### config.mk
export PLATFORM = ihp-sg13g2
export DESIGN_NAME = ext_unit_pipe
export DESIGN_NICKNAME = d
export VERILOG_FILES = /design/src/rtl/ext_unit_pipe.sv
export SDC_FILE = /design/constraint.sdc
export NUM_CORES = 1
export LEC_CHECK = 0
export BUFFER_PORTS_ARGS = -buffer_cell sg13g2_buf_2
export CAP_MARGIN = 20
export CORE_UTILIZATION = 35
export DETAILED_ROUTE_END_ITERATION = 10
export REMOVE_ABC_BUFFERS = 1
export SLEW_MARGIN = 10
export SYNTH_ARGS = -nofsm -noshare
export SYNTH_HDL_FRONTEND = slang
export SYNTH_SLANG_ARGS = --single-unit
### constraint.sdc
create_clock -name clk -period 3.9 [get_ports clk]
set_clock_uncertainty 0.05 [all_clocks]
set_input_delay 0.585 -clock clk [delete_from_list [all_inputs] [get_ports clk]]
set_output_delay 0.585 -clock clk [all_outputs]
set_load 0.02 [all_outputs]
### src/rtl/ext_unit_pipe.sv
// Pipelined operand extender (zero / sign / upper / bool) with a 2-entry valid/ready output buffer.
// Optional macro EXT_COUNT_EN adds the CNT_W-bit xfer_count port counting accepted operands.
module ext_unit_pipe #(
    parameter int IN_W  = 16,
    parameter int OUT_W = 32
`ifdef EXT_COUNT_EN
    ,
    parameter int CNT_W = 16
`endif
) (
    input  logic             clk,
    input  logic             reset,
    input  logic             in_valid,
    output logic             in_ready,
    input  logic [IN_W-1:0]  in_data,
    input  logic [1:0]       in_mode,
    output logic             out_valid,
    input  logic             out_ready,
    output logic [OUT_W-1:0] out_data
`ifdef EXT_COUNT_EN
    ,
    output logic [CNT_W-1:0] xfer_count
`endif
);

    localparam int PAD_W = OUT_W - IN_W;

    logic [OUT_W-1:0] ext_result;
    logic             push;
    logic             pop;

    logic [1:0]       count_q, count_d;
    logic [OUT_W-1:0] head_q,  head_d;
    logic [OUT_W-1:0] tail_q,  tail_d;

    // Extension is done before storage so out_data comes straight from a flop.
    always_comb begin
        ext_result = '0;
        case (in_mode)
            2'b00:   ext_result = OUT_W'(in_data);
            2'b01:   ext_result = OUT_W'($signed(in_data));
            2'b10:   ext_result = OUT_W'(in_data) << PAD_W;
            default: ext_result = OUT_W'(|in_data);
        endcase
    end

    assign in_ready  = (count_q != 2'd2);
    assign out_valid = (count_q != 2'd0);
    assign out_data  = head_q;

    assign push = in_valid & in_ready;
    assign pop  = out_valid & out_ready;

    always_comb begin
        count_d = count_q;
        head_d  = head_q;
        tail_d  = tail_q;
        case ({push, pop})
            2'b10: begin
                if (count_q == 2'd0) begin
                    head_d = ext_result;
                end else begin
                    tail_d = ext_result;
                end
                count_d = count_q + 2'd1;
            end
            2'b01: begin
                head_d  = tail_q;
                count_d = count_q - 2'd1;
            end
            2'b11: begin
                // Push can only coincide with pop at count 1: the new result replaces the head.
                if (count_q == 2'd1) begin
                    head_d = ext_result;
                end else begin
                    head_d = tail_q;
                    tail_d = ext_result;
                end
            end
            default: ;
        endcase
    end

`ifdef EXT_COUNT_EN
    logic [CNT_W-1:0] xfer_q, xfer_d;

    always_comb begin
        xfer_d = xfer_q;
        if (push) begin
            xfer_d = xfer_q + CNT_W'(1);
        end
    end

    assign xfer_count = xfer_q;

    always_ff @(posedge clk or posedge reset) begin
        if (reset) begin
            xfer_q <= '0;
        end else begin
            xfer_q <= xfer_d;
        end
    end
`endif

    always_ff @(posedge clk or posedge reset) begin
        if (reset) begin
            count_q <= 2'd0;
            head_q  <= '0;
            tail_q  <= '0;
        end else begin
            count_q <= count_d;
            head_q  <= head_d;
            tail_q  <= tail_d;
        end
    end

endmodule
Yosys cells after proc, flatten, opt, wreduce, memory -nomap -nowiden --
Cells that the tools add are included.
Cells by class: add/subtract/negate cells 2, equal/unequal tests 10, muxes and demuxes 8, bitwise operators 2, reduce and logical (&&, ||, !) cells 9
Operators by type and width (number):
- one-hot mux 32 bit (3 select lines) | 2
- two-way mux 32 bit | 4
- one-hot mux 32 bit (2 select lines) | 1
- OR reduction 16 bit | 1
- != test 2 bit, second input constant | 4
- == test 2 x 1 -> 1 bit, second input constant | 3
- == test 2 bit, second input constant | 3
- nonzero test 2 bit | 3
- logical NOT 2 bit | 2
- one-hot mux 2 bit (2 select lines) | 1
- AND reduction 3 bit | 1
- nonzero test 3 bit | 1
- adder 2 x 1 -> 2 bit, second input constant | 1
- bitwise AND 1 bit | 2
- AND reduction 2 bit | 1
- subtractor 2 x 1 -> 2 bit, second input constant | 1
Word-level totals: register bits 66, input port bits 22, word-level logic and storage cells 34

Depth between registers and ports, before layout --
Gate-level depths: netlist of run 1.
word-level depth 5, depth in mapped cells 6, gate-level depth less buffers 4

Worst setup path before layout of run 1 --
Ideal clock, no wire load.
kind input-to-reg, start in in_valid, end reg head_q[20], in the netlist out_data[20], library setup time 0.122 ns, arrival 1.212 ns, setup slack 2.516 ns, stages on the path 6, buffers on the path 2, cell sequence nand2b_2 a21o_1 buf_8 buf_16 mux2_1 mux2_1
Between the ends: longest elaborated chain between the ends 4
Ends and longest elaborated chain:
- start: declaration | RTL line 13 | input logic in_valid,
- bitwise AND 1 bit (*) | RTL line 51 | assign push = in_valid & in_ready;
- == test 2 bit or == test 2 x 1 -> 1 bit (tied branches) | RTL line 58 | case ({push, pop})
- != test 2 bit (no line) or nonzero test 3 bit (tied branches)
- AND reduction 2 bit (no line)
- end signal: assignment | RTL line 108 | head_q <= '0;
- end signal: assignment | RTL line 112 | head_q <= head_d;
- end: declaration | RTL line 33 | logic [OUT_W-1:0] head_q, head_d;
Mark *: on every way between the ends. The rest lies on a longest branch, timed or not. A chain may end at the register's enable or synchronous reset.

Final worst setup path of run 1 --
start in in_valid, end reg tail_q[22]
Between the ends: longest elaborated chain between the ends 4
Ends and longest elaborated chain:
- bitwise AND 1 bit (*) | RTL line 51
- == test 2 bit | RTL line 58
- != test 2 bit (no line) or nonzero test 2 bit (tied branches)
- AND reduction 3 bit (no line)
- end signal: assignment | RTL line 113 | tail_q <= tail_d;
- end: declaration | RTL line 34 | logic [OUT_W-1:0] tail_q, tail_d;
Marks and branches as above.

==> flow_summary.json, run 1 <==
{
  "status": "complete, but fails checks",
  "violations": "fanout limit",
  "end_kind": "flop",
  "core-area_um2": 16700,
  "drive_gt1_frac": 0.202,
  "hp-class": "flop to flop",
  "powerDensity_nw_per_um2": 310,
  "via_per_inst": 5.92,
  "crit_arrival_ns": 1.80,
  "critical_path.top_delay_family": "buffers and inverters",
  "crit_path_max_incr_delay_ns": 0.25,
  "io_pins": 56,
  "rsz0062_at_grt": "false",
  "diodes": 0,
  "final_nets": 376,
  "max_freq_ghz": 0.616,
  "area_delta_synth_final_pct": 14.2,
  "cts_tree": "built",
  "taps": 0,
  "total_power_mw": 2.11,
  "synth_cell_types": 22,
  "path_class": "input port to flop",
  "cp_cell_sequence": "buf_2, nand2_1, a21oi_1, buf_1, buf_1, buf_1, mux2_1",
  "cts.htree.levels": 4,
  "synth_area_per_cell_um2": 22.2,
  "crit_buf_inv": 4,
  "dr.pass1.iters": 4,
  "period_minus_slack_ns": 1.62,
  "rows": 34,
  "drtIter0Drc": 76,
  "worst_slew_pin_slew_ns": 0.302,
  "holdBufCountCts": 0,
  "drv_fanout": 1,
  "cts_buffers": 17,
  "start_util": 0.357,
  "post_cts_resized": 0,
  "clkSinkCount": 66,
  "postSynthCellCount": 269,
  "holdWs_ns": 0.247,
  "leakage_nw": 655,
  "setup_violations": 0,
  "grt_usage": 0.0536,
  "hpwlAfterDp_um": 7670,
  "clock_latency_ns": 0.34,
  "netlist_area_um2": 5970,
  "overflow": 0,
  "ys_ff_latch": 66,
  "yosys_warnings": 1,
  "routed_wl_um": 10200,
  "place_area_um2": 6350,
  "num_vias": 2168,
  "ir_worst_vdd_mv": 3.05,
  "port_buffers": 55,
  "post-place-ws_ns": 1.91,
  "grt_pass1_vias": 2413,
  "fp.dieH_um": 166,
  "final_cell_area_um2": 6810,
  "path_clk_slew_ns": 0.03,
  "drv_cap": 0,
  "grt_pass1_wl_um": 15800,
  "antenna_found_initial": 0,
  "worst_path_max_delay_cell": "buf_1",
  "seq_area_frac_synth": 0.542,
  "drc": 0,
  "layout_common_cells": "mux2_1 (90), dfrbpq_1 (66), buf_2 (55)",
  "crit_required_ns": 4.07,
  "period_share": 0.416,
  "grt_start_max_net_pins": 17,
  "finalSetupTns_ns": 0,
  "drt-wirelength-per-cell_um": 27.8,
  "cts_root_buf": "buf_4",
  "ant_nets": 0,
  "final_common_cell": "mux2_1",
  "cts_buffer_depth": 2,
  "die_area_um2": 27400,
  "relSlewSlack": 0.879,
  "crit_fanout": 8,
  "die_w_um": 166,
  "worstSetupStartpointType": "input port",
  "post-cts-setup-buffers": 0,
  "cp_common_cell": "buf_1",
  "gp_congestion": 0.483,
  "slew_violations": 0,
  "hold_viol_final": 0,
  "setup_slack_ns": 2.28
}
[metrics by stage]
stage	cells	utilization
after global routing	366	0.408
after detailed placement	335	0.380
after global placement	335	0.380
after CTS	366	0.408
final	366	0.408
after floorplan	253	-
[kinds of logic (layout without fill, tap and decap cells)]
family / Yosys count / after routing / synth area share
AO/OA/AOI/OAI: 34 / 34 / 0.0538
buffers and inverters: 40 / 137 / 0.0751
flip-flops: 66 / 66 / 0.542
multiplexers: 90 / 90 / 0.274
AND/OR/NAND/NOR: 39 / 39 / 0.0556
[tightest hold or removal path, stage by stage (launching register included)]
cell and delay (ns):
dfrbpq_1 0.18, inv_1 0.03, a22oi_1 0.05
[metal layers]
| layer | up-vias | global-route usage | routed length, µm |
|---|---|---|---|
| Metal5 | - | 0 | 0 |
| Metal4 | 0 | 0 | 49 |
| Metal3 | 16 | 0.0908 | 4730 |
| Metal2 | 992 | 0.127 | 5410 |
| Metal1 | 1160 | - | - |
[final cells by class]
| type | count | area (µm²) |
|---|---|---|
| inverters | 24 | 132 |
| fillers | 1036 | 9900 |
| flip-flops and latches | 66 | 3230 |
| repair buffers | 82 | 695 |
| clock buffers | 17 | 392 |
| clock inverters | 14 | 76.2 |
| multi-input cells | 163 | 2290 |
[sequential cells by signal (all words and copies together) (netlist names)]
signal	count
count_q	2
tail_q	32
out_data	32
[synth_stat cells (all sizes together)]
cell | count | area [µm²]
nor4 | 4 | 43.5
nand3 | 2 | 18.1
nand4 | 1 | 10.9
mux2 | 90 | 1630
a22oi | 3 | 32.5
a21o | 2 | 25.4
buf | 16 | 316
nand3b | 1 | 12.7
o21ai | 21 | 191
nand2b | 4 | 41.7
a21oi | 8 | 72.6
nor2b | 5 | 45.4
nor2 | 17 | 123
nand2 | 5 | 36.3
inv | 24 | 132
dfrbpq | 66 | 3230
[where the power goes]
part / switching (mW) / internal [mW]
sequential: 0.0578 / 1.15
combinational: 0.177 / 0.204
clock: 0.201 / 0.320
total: 0.436 / 1.68
[worst paths after layout]
check	startpoint	to	slack, ns	cells past startpoint
min	out_data[0]	out_data[0]	0.25	2
max reg2reg	count_q[0]	tail_q[22]	2.35	6
min in group asynchronous	reset	out_data[11]	0.55	2
max	in_valid	tail_q[22]	2.28	7
min reg2reg	out_data[0]	out_data[0]	0.25	2
max in group asynchronous	reset	tail_q[5]	2.33	6
Power figures use the tool's default switching activity.
==> inputs of run 2 (changes only) <==
==> constraint.sdc (replaced) <==
create_clock -name clk -period 1.43 [get_ports clk]
set_clock_uncertainty 0.05 [all_clocks]
set_input_delay 0.2145 -clock clk [delete_from_list [all_inputs] [get_ports clk]]
set_output_delay 0.2145 -clock clk [all_outputs]
set_load 0.02 [all_outputs]
==> flow_summary.json, run 2 (synthesized netlist as in run 1, its figures left out) <==
{
  "grt_start_max_net_pins": 17,
  "ir_worst_vdd_mv": 5.64,
  "worst_slew_pin_slew_ns": 0.269,
  "setup_violations": 0,
  "hp-start": "in_data[15]",
  "crit_required_ns": 1.60,
  "wl_metal4_um": 91,
  "io_pins": 56,
  "via_per_inst": 5.77,
  "fin_cells": 379,
  "metal2_length_um": 5390,
  "dr_wl_metal3_um": 4870,
  "clkSinkCount": 66,
  "clock_latency_ns": 0.33,
  "post-cts-setup-buffers": 0,
  "powerDensity_nw_per_um2": 828,
  "overflow": 0,
  "place_inst": 348,
  "hold_depth": 3,
  "hold_viol_final": 0,
  "rsz0062_at_grt": "false",
  "die_w_um": 166,
  "hpwlAfterDp_um": 7930,
  "ant_nets": 0,
  "rr_endpoint": "out_data[11]",
  "reg2reg_slack_ns": 0.19,
  "core-area_um2": 16700,
  "crit_arrival_ns": 1.40,
  "status": "complete, but fails checks",
  "port_buffers": 55,
  "drc": 0,
  "diodes": 0,
  "rr_worst_depth": 5,
  "slew_violations": 0,
  "holdBufCountCts": 0,
  "place_area_um2": 6540,
  "routed_wl_um": 10300,
  "rows": 34,
  "drv_fanout": 1,
  "start_util": 0.357,
  "reg2reg_from": "count_q[0]",
  "grt_usage": 0.0559,
  "leakage_nw": 649,
  "taps": 0,
  "post_cts_resized": 0,
  "cts_buffer_depth": 2,
  "worstSetupStartpointType": "flop",
  "cts_root_buf": "buf_4",
  "setup_slack_ns": 0.194,
  "layout_common_cells": "mux2_1 (90), dfrbpq_1 (66), buf_2 (63)",
  "hp-class": "input port to flop",
  "final_util": 0.419,
  "cts.htree.levels": 4,
  "drv_cap": 0,
  "die_area_um2": 27400,
  "area_delta_synth_final_pct": 17.5,
  "grt_pass1_vias": 2569,
  "crit_fanout": 8,
  "relSlewSlack": 0.893,
  "drtIter0Drc": 130,
  "hold_end": "tail_q[31]",
  "final_cell_area_um2": 7010,
  "max_freq_ghz": 0.809,
  "dr.pass1.iters": 4,
  "antenna_found_initial": 0,
  "fp.dieH_um": 166,
  "end_kind": "flop",
  "post-place-ws_ns": 0.152,
  "final_common_cell": "mux2_1",
  "drive_gt1_frac": 0.235,
  "path_class": "flop to flop",
  "gp_congestion": 0.485,
  "grt_pass1_wl_um": 16600,
  "cts_buffers": 17,
  "period_minus_slack_ns": 1.24,
  "period_share": 0.864,
  "cts_tree": "built",
  "violations": "fanout limit",
  "num_vias": 2185,
  "drt-wirelength-per-cell_um": 27.3,
  "final_nets": 389,
  "path_clk_slew_ns": 0.03
}
run 2: changes by cell type in the layout (fill, tap and decap cells not counted):
cell / before / now
buf_2: 55 / 63
buf_8: 16 / 20
buf_1: 27 / 25
buf_4: 1 / 4
run 2: per-stage QoR:
| step | hold WS (ns) | setup TNS (ns) | total power [mW] |
|---|---|---|---|
| floorplan | 0.218 | -25.22 | 4.03 |
| global placement | 0.234 | 0 | 4.42 |
| detailed placement | 0.240 | 0 | 4.44 |
| CTS | 0.0529 | 0 | 5.87 |
| global route | 0.0634 | 0 | 6.08 |
| finish | 0.0679 | 0 | 5.81 |
run 2: worst max-delay path: stages, from the launching register on:
cell	delay (ns)
dfrbpq_1	0.22
nor2_1	0.16
mux2_1	0.32
buf_8	0.15
buf_8	0.09
mux2_1	0.13
run 2: how the worst max path moves through the flow:
| stage | from | cells after the start | endpoint | slack (ns) |
|---|---|---|---|---|
| 2_1_floorplan | count_q[0] | 3 | tail_q[10] | -0.39 |
| 3_5_place_dp | in_valid | 7 | out_data[14] | 0.15 |
| 4_1_cts | count_q[0] | 5 | out_data[11] | 0.18 |
| 5_1_grt | count_q[0] | 5 | out_data[11] | 0.09 |
| 6_report | count_q[0] | 5 | out_data[11] | 0.19 |
| 3_3_place_gp | in_valid | 7 | out_data[13] | 0.16 |
run 2: power breakdown:
part           total, mW  switching (mW)  internal [mW]
registers           3.30           0.157           3.14
clock network       1.42           0.543          0.872
logic               1.09           0.491          0.602
total               5.81            1.19           4.62
run 2: routing by layer:
metal / global-route usage / part of all wire
Metal3: 0.0955 / 0.47
Metal4: 0 / 0.0088
Metal5: 0 / 0
Metal2: 0.131 / 0.52
run 2: cell type report:
| cell class | instances | area, µm² |
|---|---|---|
| sequential | 66 | 3230 |
| clock buffer | 17 | 392 |
| inverter | 24 | 132 |
| multi-input combinational | 163 | 2290 |
| fill | 1024 | 9710 |
| clock inverter | 14 | 76.2 |
| timing repair buffer | 95 | 891 |
==> inputs of run 3 (changes only) <==
--- a/config.mk
+++ b/config.mk
@@ -9,7 +9,6 @@
 export CAP_MARGIN = 20
 export CORE_UTILIZATION = 35
 export DETAILED_ROUTE_END_ITERATION = 10
-export REMOVE_ABC_BUFFERS = 1
 export SLEW_MARGIN = 10
 export SYNTH_ARGS = -nofsm -noshare
 export SYNTH_HDL_FRONTEND = slang
==> constraint.sdc (replaced) <==
create_clock -name clk -period 1 [get_ports clk]
set_clock_uncertainty 0.05 [all_clocks]
set_input_delay 0.15 -clock clk [delete_from_list [all_inputs] [get_ports clk]]
set_output_delay 0.15 -clock clk [all_outputs]
set_load 0.02 [all_outputs]
==> flow_summary.json, run 3 (synthesized netlist as in run 1, its figures left out) <==
{
  "status": "complete, but fails checks",
  "violations": "fanout limit, setup timing",
  "rows": 34,
  "gp_congestion": 0.486,
  "finalSetupTns_ns": -0.0379,
  "taps": 0,
  "hpwlAfterDp_um": 8310,
  "port_buffers": 55,
  "total_power_mw": 8.60,
  "p_clk_frac": 0.235,
  "via_per_inst": 5.54,
  "crit_required_ns": 1.16,
  "slew_violations": 0,
  "clkSinkCount": 66,
  "drc": 0,
  "overflow": 0,
  "cts_root_buf": "buf_4",
  "fp.dieH_um": 166,
  "fin_cells": 422,
  "period_minus_slack_ns": 1.02,
  "rr_worst_depth": 6,
  "dr.pass1.iters": 4,
  "num_vias": 2336,
  "core-area_um2": 16700,
  "antenna_found_initial": 0,
  "path_class": "flop to flop",
  "syn-num-nets": 291,
  "rr_endpoint": "out_data[6]",
  "internal_power_mw": 6.85,
  "reg2reg_slack_ns": -0.02,
  "crit_arrival_ns": 1.18,
  "start_util": 0.357,
  "setup_violations": 6,
  "diodes": 0,
  "powerDensity_nw_per_um2": 1110,
  "routed_wl_um": 10600,
  "die_area_um2": 27400,
  "relSlewSlack": 0.909,
  "grt_pass1_wl_um": 16800,
  "drtIter0Drc": 119,
  "setup_slack_ns": -0.0185,
  "grt_start_max_net_pins": 17,
  "worst_slew_pin_slew_ns": 0.228,
  "final_common_cell": "mux2_1",
  "drive_gt1_frac": 0.299,
  "die_w_um": 166,
  "seq_power_share": 0.549,
  "hold_viol_final": 0,
  "drv_cap": 0,
  "reg2reg_from": "count_q[0]",
  "leakage_nw": 620,
  "path_clk_slew_ns": 0.03,
  "hp-class": "input port to async pin",
  "drt-wirelength-per-cell_um": 25.1,
  "cts.htree.levels": 4,
  "ant_nets": 0,
  "critical_path.startpoint": "count_q[0]",
  "area_delta_synth_final_pct": 30.4,
  "drv_fanout": 1,
  "io_pins": 56,
  "cp-endpoint": "out_data[6]",
  "grt_pass1_vias": 2593,
  "period_share": 1.02,
  "cts_buffer_depth": 2,
  "cts_tree": "built",
  "rsz0062_at_grt": "true",
  "clock_latency_ns": 0.33,
  "end_kind": "flop",
  "crit_fanout": 8,
  "ir_worst_vdd_mv": 11.8,
  "worstSetupStartpointType": "flop",
  "comb_power_share": 0.216,
  "grt_usage": 0.0570,
  "max_freq_ghz": 0.982,
  "layout_common_cells": "mux2_1 (89), buf_2 (68), dfrbpq_1 (64)",
  "final_nets": 432,
  "place_inst": 382,
  "holdWs_ns": 0.0577,
  "cts_buffers": 17,
  "power.switching_mw": 1.75,
  "p_sw_frac": 0.204
}
run 3: cell type report:
cell class,instances,area (µm²)
clock buffer,17,392
clock inverter,14,76.2
fill,969,8940
inverter,24,138
multi-input combinational,163,2310
sequential,66,3240
timing repair buffer,138,1630
run 3: metrics by stage:
step	setup WS (ns)	utilization	area [µm²]
after global placement	-0.0670	0.422	7050
after detailed placement	-0.101	0.422	7050
after CTS	-0.0349	0.459	7670
final	-0.0185	0.465	7780
after floorplan	0.0110	-	5970
after global routing	-0.0916	0.465	7780
run 3: power by group through the flow:
stage | sequential [mW] | combinational (mW) | clock [mW]
after global routing | 4.78 | 2.03 | 2.18
after global placement | 4.74 | 1.73 | 0
after detailed placement | 4.75 | 1.75 | 0
final | 4.72 | 1.86 | 2.02
after floorplan | 4.89 | 0.974 | 0
after CTS | 4.73 | 1.84 | 2.07
run 3: worst max-delay path: stages (launching register included):
cell and delay (ns):
dfrbpq_2 0.20, nand2b_2 0.05, a21o_1 0.13, buf_8 0.11, buf_16 0.09, mux2_1 0.13
mux2_1 0.13
run 3: metal layers:
layer | up-vias | GRT usage | wire length (µm)
Metal3 | 34 | 0.0952 | 4810
Metal5 | - | 0 | 0
Metal4 | 0 | 0 | 245
Metal1 | 1286 | - | -
Metal2 | 1016 | 0.137 | 5530
run 3: how the worst min path moves through the flow:
stage                             from           end  slack (ns)  depth (start not counted)
after detailed placement  out_data[31]  out_data[31]        0.24                          2
after global routing             reset    count_q[1]        0.05                          2
after global placement    out_data[31]  out_data[31]        0.23                          2
final                            reset    count_q[1]        0.06                          2
after CTS                        reset    count_q[1]        0.05                          2
after floorplan             tail_q[31]    tail_q[31]        0.22                          2
run 3: timing repair:
| action | CTS | global route |
|---|---|---|
| setup buffers | 7 | 3 |
| pin swaps | 1 | 5 |
| resized for setup | 15 | 14 |
| setup endpoints to repair | 57 | 60 |
| hold buffers | 0 | 0 |
